[src/rtl/demux_tdm_1x4_pkg.sv]
// Shared definitions for the TDM receive demultiplexer.
//  - FSM state encodings (one bit: hunting for alignment, or locked)
//  - legal range of the channel count
//  - helper that builds a one-hot channel strobe
package demux_tdm_1x4_pkg;

  localparam logic ST_HUNT   = 1'b0;
  localparam logic ST_LOCKED = 1'b1;

  localparam int N_CH_MIN = 2;
  localparam int N_CH_MAX = 16;

  // One-hot strobe for slot 'sel' in a field of up to N_CH_MAX channels;
  // the caller truncates to its own channel count.
  function automatic logic [N_CH_MAX-1:0] onehot_slot(input logic [3:0] sel);
    logic [N_CH_MAX-1:0] v;
    v      = '0;
    v[sel] = 1'b1;
    return v;
  endfunction

endpackage

[src/rtl/demux_tdm_1x4_if.sv]
// Bus bundle for the TDM receive demultiplexer.
//
// Handshake: din_valid is a valid-only qualifier. There is no ready; the
// receiver accepts every word presented with din_valid=1, in the same cycle.
// din and frame_sync are meaningful only while din_valid=1. The output side
// is pulse/level based: ch_strobe, frame_valid and sync_err are one-cycle
// pulses, ch_data/ch_sel/locked are held levels.
//
// Signals:
//  din_valid, din, frame_sync  : incoming TDM stream (driven by master)
//  ch_data                     : last complete frame, channel k at [k*WIDTH +: WIDTH]
//  ch_strobe, ch_sel           : per-word capture pulse and slot index
//  frame_valid, locked, sync_err : frame/alignment status
//  dbg_state                   : current FSM state for observation
interface demux_tdm_1x4_if #(
  parameter int WIDTH = 8,
  parameter int N_CH  = 4
) ();
  localparam int SEL_W = $clog2(N_CH);

  logic                  din_valid;
  logic [WIDTH-1:0]      din;
  logic                  frame_sync;
  logic [N_CH*WIDTH-1:0] ch_data;
  logic [N_CH-1:0]       ch_strobe;
  logic [SEL_W-1:0]      ch_sel;
  logic                  frame_valid;
  logic                  locked;
  logic                  sync_err;
  logic                  dbg_state;

  modport master (
    output din_valid, din, frame_sync,
    input  ch_data, ch_strobe, ch_sel, frame_valid, locked, sync_err, dbg_state
  );

  modport slave (
    input  din_valid, din, frame_sync,
    output ch_data, ch_strobe, ch_sel, frame_valid, locked, sync_err, dbg_state
  );
endinterface

[src/rtl/demux_tdm_1x4_mod_n_counter.sv]
// Modulus-MOD slot counter.
// Ports:
//  clk, rst : clock, synchronous active-high reset (count -> 0)
//  en       : advance by one, wrapping from MOD-1 to 0
//  load1    : load the value 1 (takes priority over en)
//  cnt      : current count
//  wrap     : combinational, high when en is set while cnt = MOD-1
module mod_n_counter #(
  parameter int W   = 2,
  parameter int MOD = 4
) (
  input  logic         clk,
  input  logic         rst,
  input  logic         en,
  input  logic         load1,
  output logic [W-1:0] cnt,
  output logic         wrap
);
  localparam logic [W-1:0] LAST = W'(MOD - 1);

  assign wrap = en && (cnt == LAST);

  always_ff @(posedge clk) begin
    if (rst) begin
      cnt <= '0;
    end else if (load1) begin
      cnt <= W'(1);
    end else if (en) begin
      cnt <= (cnt == LAST) ? '0 : cnt + W'(1);
    end
  end
endmodule

[src/rtl/demux_tdm_1x4.sv]
// Receive side of a word-interleaved TDM link. Locks to frame_sync, steers
// each accepted word into its channel slot and publishes a coherent frame on
// ch_data with a one-cycle frame_valid pulse.
// Ports:
//  clk  : rising-edge clock
//  rst  : synchronous active-high reset
//  bus  : demux_tdm_1x4_if.slave (stream in, channel bank and status out)
module demux_tdm_1x4
  import demux_tdm_1x4_pkg::*;
#(
  parameter int WIDTH = 8,
  parameter int N_CH  = 4
) (
  input logic          clk,
  input logic          rst,
  demux_tdm_1x4_if.slave bus
);
  localparam int SEL_W = $clog2(N_CH);

  generate
    if (N_CH < N_CH_MIN || N_CH > N_CH_MAX) begin : g_bad_n_ch
      $error("demux_tdm_1x4: N_CH out of range 2..16");
    end
  endgenerate

  logic             state;
  logic [SEL_W-1:0] slot;
  logic             cnt_en;
  logic             cnt_load;
  logic             cnt_wrap;
  // Channel N_CH-1 is never buffered: it goes straight into ch_data.
  logic [WIDTH-1:0] work [N_CH-1];

  // Counter control. A sync word always restarts the frame at slot 1;
  // a missing sync at slot 0 leaves the counter parked at 0 for HUNT.
  always_comb begin
    cnt_en   = 1'b0;
    cnt_load = 1'b0;
    if (bus.din_valid) begin
      if (state == ST_HUNT) begin
        cnt_load = bus.frame_sync;
      end else if (slot == '0) begin
        cnt_en = bus.frame_sync;
      end else begin
        cnt_load = bus.frame_sync;
        cnt_en   = !bus.frame_sync;
      end
    end
  end

  mod_n_counter #(.W(SEL_W), .MOD(N_CH)) u_slot_cnt (
    .clk   (clk),
    .rst   (rst),
    .en    (cnt_en),
    .load1 (cnt_load),
    .cnt   (slot),
    .wrap  (cnt_wrap)
  );

  always_ff @(posedge clk) begin
    if (rst) begin
      state           <= ST_HUNT;
      bus.ch_data     <= '0;
      bus.ch_strobe   <= '0;
      bus.ch_sel      <= '0;
      bus.frame_valid <= 1'b0;
      bus.sync_err    <= 1'b0;
      for (int i = 0; i < N_CH - 1; i++) work[i] <= '0;
    end else begin
      bus.ch_strobe   <= '0;
      bus.frame_valid <= 1'b0;
      bus.sync_err    <= 1'b0;
      if (bus.din_valid) begin
        if (state == ST_HUNT) begin
          if (bus.frame_sync) begin
            work[0]       <= bus.din;
            bus.ch_strobe <= N_CH'(1);
            bus.ch_sel    <= '0;
            state         <= ST_LOCKED;
          end
        end else if (slot == '0) begin
          if (bus.frame_sync) begin
            work[0]       <= bus.din;
            bus.ch_strobe <= N_CH'(1);
            bus.ch_sel    <= '0;
          end else begin
            bus.sync_err <= 1'b1;
            state        <= ST_HUNT;
          end
        end else if (bus.frame_sync) begin
          // Early sync: drop the partial frame, restart with this word.
          bus.sync_err  <= 1'b1;
          work[0]       <= bus.din;
          bus.ch_strobe <= N_CH'(1);
          bus.ch_sel    <= '0;
        end else begin
          for (int i = 1; i < N_CH - 1; i++) begin
            if (slot == SEL_W'(i)) work[i] <= bus.din;
          end
          bus.ch_strobe <= N_CH'(onehot_slot(4'(slot)));
          bus.ch_sel    <= slot;
          if (cnt_wrap) begin
            // Last channel: whole frame lands in ch_data in one edge.
            for (int i = 0; i < N_CH - 1; i++) bus.ch_data[i*WIDTH +: WIDTH] <= work[i];
            bus.ch_data[(N_CH-1)*WIDTH +: WIDTH] <= bus.din;
            bus.frame_valid <= 1'b1;
          end
        end
      end
    end
  end

  assign bus.locked    = (state == ST_LOCKED);
  assign bus.dbg_state = state;
endmodule

[src/flat_wrapper.sv]
// flat-port wrapper written by rule: the top's interface ports become plain ports
module demux_tdm_1x4_flat import demux_tdm_1x4_pkg::*;
#(
  parameter int WIDTH = 8,
  parameter int N_CH  = 4
)
  (clk, rst, bus_din_valid, bus_din, bus_frame_sync, bus_ch_data, bus_ch_strobe, bus_ch_sel, bus_frame_valid, bus_locked, bus_sync_err, bus_dbg_state);
  demux_tdm_1x4_if #(.WIDTH(WIDTH), .N_CH(N_CH)) bus_i ();
  input logic clk;
  input logic rst;
  input wire logic [$bits(bus_i.din_valid)-1:0] bus_din_valid;
  input wire logic [$bits(bus_i.din)-1:0] bus_din;
  input wire logic [$bits(bus_i.frame_sync)-1:0] bus_frame_sync;
  output wire logic [$bits(bus_i.ch_data)-1:0] bus_ch_data;
  output wire logic [$bits(bus_i.ch_strobe)-1:0] bus_ch_strobe;
  output wire logic [$bits(bus_i.ch_sel)-1:0] bus_ch_sel;
  output wire logic [$bits(bus_i.frame_valid)-1:0] bus_frame_valid;
  output wire logic [$bits(bus_i.locked)-1:0] bus_locked;
  output wire logic [$bits(bus_i.sync_err)-1:0] bus_sync_err;
  output wire logic [$bits(bus_i.dbg_state)-1:0] bus_dbg_state;
  assign bus_i.din_valid = bus_din_valid;
  assign bus_i.din = bus_din;
  assign bus_i.frame_sync = bus_frame_sync;
  assign bus_ch_data = bus_i.ch_data;
  assign bus_ch_strobe = bus_i.ch_strobe;
  assign bus_ch_sel = bus_i.ch_sel;
  assign bus_frame_valid = bus_i.frame_valid;
  assign bus_locked = bus_i.locked;
  assign bus_sync_err = bus_i.sync_err;
  assign bus_dbg_state = bus_i.dbg_state;
  demux_tdm_1x4 #(.WIDTH(WIDTH), .N_CH(N_CH)) u_core (.clk(clk), .rst(rst), .bus(bus_i));
endmodule
[config.mk]
export PLATFORM = asap7
export DESIGN_NAME = demux_tdm_1x4_flat
export DESIGN_NICKNAME = d
export VERILOG_FILES = /design/src/rtl/demux_tdm_1x4_pkg.sv /design/src/rtl/demux_tdm_1x4_if.sv /design/src/rtl/demux_tdm_1x4_mod_n_counter.sv /design/src/rtl/demux_tdm_1x4.sv /design/src/flat_wrapper.sv
export SDC_FILE = /design/constraint.sdc
export NUM_CORES = 1
export LEC_CHECK = 0
export BUFFER_PORTS_ARGS = -buffer_cell BUFx2_ASAP7_75t_R
export CORE_MARGIN = 1
export CORE_UTILIZATION = 51
export CORNER = TC
export DETAILED_ROUTE_END_ITERATION = 8
export GPL_ROUTABILITY_DRIVEN = 0
export HOLD_SLACK_MARGIN = 10.0
export PLACE_DENSITY = 0.86
export SKIP_LAST_GASP = 1
export SLEW_MARGIN = 20
export SYNTH_ARGS = -nofsm -noshare
export SYNTH_HDL_FRONTEND = slang
export SYNTH_SLANG_ARGS = --single-unit
[constraint.sdc]
# times in ps, capacitances in fF
create_clock -name clk -period 290 [get_ports clk]
set_input_delay 58 -clock clk [delete_from_list [all_inputs] [get_ports clk]]
set_output_delay 58 -clock clk [all_outputs]
set_load 1 [all_outputs]
==> flow_summary.toml, run 1 <==
[outcome]
status = "complete, no violations"

[synthesis]
ys_seq_elements = 67
mappedNetlistNets = 306
yosysUniqueCellTypes = 30
synth_common_cells = "DFFHQNx1, INVx1, OA21x2, AO21x1, AOI21x1"
synth-main-ff-cell = "DFFHQNx1"
yosys.area.top_type = "DFFHQNx1"
synthTopCellsByArea = "DFFHQNx1, OA21x2, INVx1"
yosysMostFrequentCell = "DFFHQNx1"
synth_warnings = 2
syn_inst = 294
synth_top_area_frac = 0.489
syn-cell-area_sq_um = 40.0
ys_async_sr_fraction = 0
seq_area_frac_synth = 0.489
syn_area_per_cell_sq_um = 0.136

[detailed_routing]
via_count = 2673
antenna_left = 0
routedWlPerCell_um = 1.61
dr.pass1.iters = 4
via_per_inst = 6.41
drt_iter0_drc = 68
drcViolationCount = 0
drt_wl_total_um = 671

[clocking]
cts.clk_slew.worst_paths_ps = 36
cts_root_buf = "BUFx2"
cts_max_path_buffers = 2
numCtsBuffers = 9
cts_resized = 0
clkSinkCount = 67
clk_latency_ps = 64
cts_max_level = 3
cts_tree = "done"

[floorplanning]
rows = 32
dieArea_sq_um = 118
core_area_sq_um = 76.0
die_x_um = 10.9
die_y_um = 10.9
start_util = 0.526
ioPinCount = 54

[pwr]
p_leak_nw = 43.6
finalPower_uw = 523
seqPwrFrac = 0.527
p_int_uw = 395
power_frac_clock = 0.402
p_per_area_nw_per_um2 = 11200
vdd_drop_max_uv = 3160
p_sw_uw = 127
combPwrFrac = 0.070
swShare = 0.243

[sta]
finalHoldViolations = 0
max_freq_mhz = 3740
rsz0062_at_grt = "false"
finalCritPeriodShare = 0.923
finalSetupTns_ps = 0
setup_viol = 0
max_slew_margin = 0.701
timing.hold.ws_ps = 15.0
drv_slew = 0
worstMarginPinSlew_ps = 95.8
fin_crit_ps = 268
fin_skew_ps = 5.75

[finish]
final_area_sq_um = 46.5
areaGrowthSynthToFinish_pct = 16.2
final_layout_size_suffix_gt1_frac = 0.374
final.fill_count = 394
multi_input_area_sq_um = 15.4
nets = 360
antenna_cells = 0
seqCellArea_sq_um = 19.5

[grt]
grt_max_degree = 38
grt_pass1_vias = 2425
grt_overflow = 0
grt_pass1_wl_mm = 1.10
track_usage = 0.0715

[critical_path]
crit_path_end_kind = "flop"
start_kind = "flop"
critical_path.max_fanout = 9
reg2reg_slack_ps = 22
reg2reg_from = "u_core.u_slot_cnt.cnt[1]"
startpoint = "u_core.u_slot_cnt.cnt[1]"
critPathRequiredTime_ps = 339
worst-setup-path-type = "flop to flop"
arrival_ps = 316

[worst_hold_path]
hold_path_class = "primary input to flop"
min_from = "bus_din[4]"

[job]
cap_violations = 0

[place]
placed_area_sq_um = 44.4
io_buffer_count = 53
hpwlAfterDp_um = 493
[state kept, by name, summed over array words and instances (netlist names)]
register / flops
bus_ch_data: 24
u_core.bus.sync_err: 1
u_core.bus.frame_valid: 1
u_core.u_slot_cnt.cnt: 2
u_core.bus.ch_sel: 2
u_core.bus.dbg_state: 1
u_core.bus.ch_data: 8
u_core.bus.ch_strobe: 4
u_core.work: 24
[layout by cell type, fill, tap and decap left out, drive strengths merged, types with 5 or more instances in the layout]
master   n
BUF     77
DFFHQN  67
INV     66
OA21    38
AO21    19
AOI21   18
OAI21   17
OR4     16
AO32     8
AND2     5
[timing repair]
| action | CTS | global route |
|---|---|---|
| setup buffers | 0 | 0 |
| hold buffers | 0 | 2 |
| hold endpoints to repair | 0 | 2 |
[through the flow]
step	setup slack, ps	utilization	cells
floorplan	50.1	-	294
global placement	32.6	0.584	399
detailed placement	25.4	0.584	399
CTS	26.2	0.609	415
global route	16.3	0.611	417
finish	22.5	0.611	417
[worst max-delay path: stages (launching register included)]
cell,delay [ps]
DFFHQNx1,76
INVx1,31
OR5x1,81
OR4x1,52
OAI21x1,10
[path summary, 6_finish.rpt]
kind	cells past startpoint	endpoint
hold / removal	2	u_core.work[0][4]
setup / recovery	4	u_core.work[0][10]
setup reg to reg	4	u_core.work[0][10]
hold reg to reg	1	u_core.work[0][19]
[kinds of logic after synthesis]
kind of cell | count (synthesis) | synth area share
buf+inv | 84 | 0.126
xor+xnor | 2 | 0.00838
flops | 67 | 0.489
simple gates | 40 | 0.108
compound gates | 101 | 0.269
[power groups by stage]
stage	logic, mW	registers [mW]	clock network, mW
5_1_grt	0.0383	0.275	0.219
3_3_place_gp	0.0356	0.288	0
4_1_cts	0.0362	0.276	0.211
2_1_floorplan	0.0309	0.287	0
6_report	0.0368	0.276	0.210
3_5_place_dp	0.0361	0.288	0
[metal layers]
layer,up-vias,wire length (um),share of wire,track usage
M1,1078,-,-,-
M4,35,60,0.089,0.0308
M5,0,22,0.033,0.0257
M2,1406,267,0.40,0.153
M3,154,321,0.48,0.140
M6,0,0,0,0
M7,-,0,0,0
[area by class of cell]
type	instances	share of cell area
multi-input cells	143	0.332
well taps	64	0.0402
repair buffers	64	0.106
clock inverters	3	0.00596
inverters	63	0.0612
flip-flops and latches	67	0.420
clock buffers	13	0.0348
Note: power is estimated with default switching activity, not from simulation.
==> inputs of run 2 (changes only) <==
--- a/config.mk
+++ b/config.mk
@@ -5,7 +5,7 @@
 export SDC_FILE = /design/constraint.sdc
 export NUM_CORES = 1
 export LEC_CHECK = 0
-export BUFFER_PORTS_ARGS = -buffer_cell BUFx2_ASAP7_75t_R
+export BUFFER_PORTS_ARGS = -buffer_cell BUFx3_ASAP7_75t_R
 export CORE_MARGIN = 1
 export CORE_UTILIZATION = 51
 export CORNER = TC
==> run 2 against run 1 <==
First-iteration DRC count rose by 22%. Core utilization rose by 0.84 points. Register-to-register slack improved by 7 ps. Hold slack barely moved. Count of clock-buffer cells in the layout rose by 1. Non-clock buffer count rose by 1. Combinational power rose by 3%. Total power fell by 2.7%.
==> flow_summary.toml, run 2 (same netlist as run 1, synthesis figures left out) <==
[clocking]
cts_tree = "done"
numCtsBuffers = 9
cts_max_level = 3
clkSinkCount = 67
cts_max_path_buffers = 2
clk_latency_ps = 64
cts_root_buf = "BUFx2"
cts.clk_slew.worst_paths_ps = 35

[detailed_routing]
drt_wl_total_um = 661
via_per_inst = 6.25
antenna_left = 0
dr.pass1.iters = 3
via_count = 2612
routedWlPerCell_um = 1.58
drt_iter0_drc = 83
drcViolationCount = 0

[critical_path]
ff2ff_path_depth = 4
startpoint = "u_core.bus.dbg_state"
critical_path.max_fanout = 7
arrival_ps = 209
reg2reg_to = "u_core.work[0][13]"
critPathRequiredTime_ps = 232
start_kind = "flop"
critPathCapture = "bus_dbg_state"
reg2reg_from = "u_core.u_slot_cnt.cnt[1]"
reg2reg_slack_ps = 29
worst-setup-path-type = "flop to output port"
crit_path_end_kind = "output port"

[floorplanning]
rows = 32
dieArea_sq_um = 118
ioPinCount = 54
start_util = 0.526
die_x_um = 10.9
die_y_um = 10.9
core_area_sq_um = 76.0

[grt]
grtUsagem4 = 0.0344
grt_pass1_vias = 2405
track_usage = 0.0715
grtUsagem3 = 0.129
busiest_layer = "M2"
grt.m2_usage = 0.159
grt_max_degree = 38
grt_overflow = 0
grt_pass1_wl_mm = 1.11

[outcome]
status = "complete, no violations"

[sta]
finalCritPeriodShare = 0.919
setup_viol = 0
finalHoldViolations = 0
max_slew_margin = 0.714
fin_crit_ps = 266
worstMarginPinSlew_ps = 91.7
drv_slew = 0
finalSetupTns_ps = 0
rsz0062_at_grt = "false"
fin_skew_ps = 5.40
max_freq_mhz = 3750
timing.hold.ws_ps = 15.0

[finish]
areaGrowthSynthToFinish_pct = 17.8
nets = 361
final_cell_mix = "DFFHQNx1, BUFx3, INVx1, OA21x2, AO21x1"
final_layout_size_suffix_gt1_frac = 0.376
final_common_cell = "DFFHQNx1"
final.fill_count = 391
antenna_cells = 0

[pwr]
p_leak_nw = 46.4
p_per_area_nw_per_um2 = 10800
vdd_drop_max_uv = 2810

[worst_hold_path]
hold_path_class = "primary input to flop"

[job]
cap_violations = 0

[place]
hpwlAfterDp_um = 493
io_buffer_count = 53
## run 2: cell types whose count changed in the layout (fill, tap and decap cells not counted), sizes merged
cell	change
INV	-1
BUF	+2
## run 2: critical path, cell delays in order, from the launching register on
cell	delay, ps
DFFHQNx1	70
BUFx3	33
INVx2	20
BUFx3	23
## run 2: timing repair
action | 4_1_cts | 5_1_grt
setup buffers | 0 | 0
hold buffers | 0 | 3
resized for setup | 0 | 0
hold endpoints to repair | 0 | 3
## run 2: worst min path at each step
stage	from	cells after the start	endpoint
2_1_floorplan	u_core.work[0][10]	1	u_core.work[0][10]
3_3_place_gp	u_core.work[0][17]	1	u_core.work[0][17]
3_5_place_dp	u_core.work[0][17]	1	u_core.work[0][17]
4_1_cts	bus_din[0]	2	u_core.work[0][0]
5_1_grt	bus_din[6]	2	u_core.work[0][6]
6_report	bus_din[6]	2	u_core.work[0][6]
## run 2: area by class of cell
class                   count  area, sq um  share of cell area
flip-flops and latches     67         19.5               0.415
multi-input cells         143         15.4               0.327
repair buffers             65         5.70               0.121
inverters                  63         2.84              0.0603
well taps                  64         1.87              0.0396
clock buffers              14         1.60              0.0340
clock inverters             2        0.146             0.00309
## run 2: power breakdown
group / total [mW] / switching (mW) / internal (mW)
Combinational: 0.0379 / 0.0212 / 0.0167
Clock: 0.195 / 0.0967 / 0.0980
Sequential: 0.276 / 0.00162 / 0.274
## run 2: through the flow
step                       util  power (mW)  instances  setup WS (ps)  instance area [sq um]
final                     0.620       0.508        418           23.5                   47.1
after global placement    0.594       0.325        399           28.5                   45.2
after CTS                 0.617       0.508        415           21.9                   46.9
after global routing      0.620       0.519        418           11.6                   47.1
after detailed placement  0.594       0.325        399           24.9                   45.2
after floorplan               -       0.318        294           50.1                   40.0
## run 2: metal layers
layer / wire length, um / vias to the layer above
M7: 0 / -
M6: 0 / 0
M5: 27 / 0
M4: 59 / 34
M3: 313 / 126
M2: 260 / 1372
M1: - / 1080
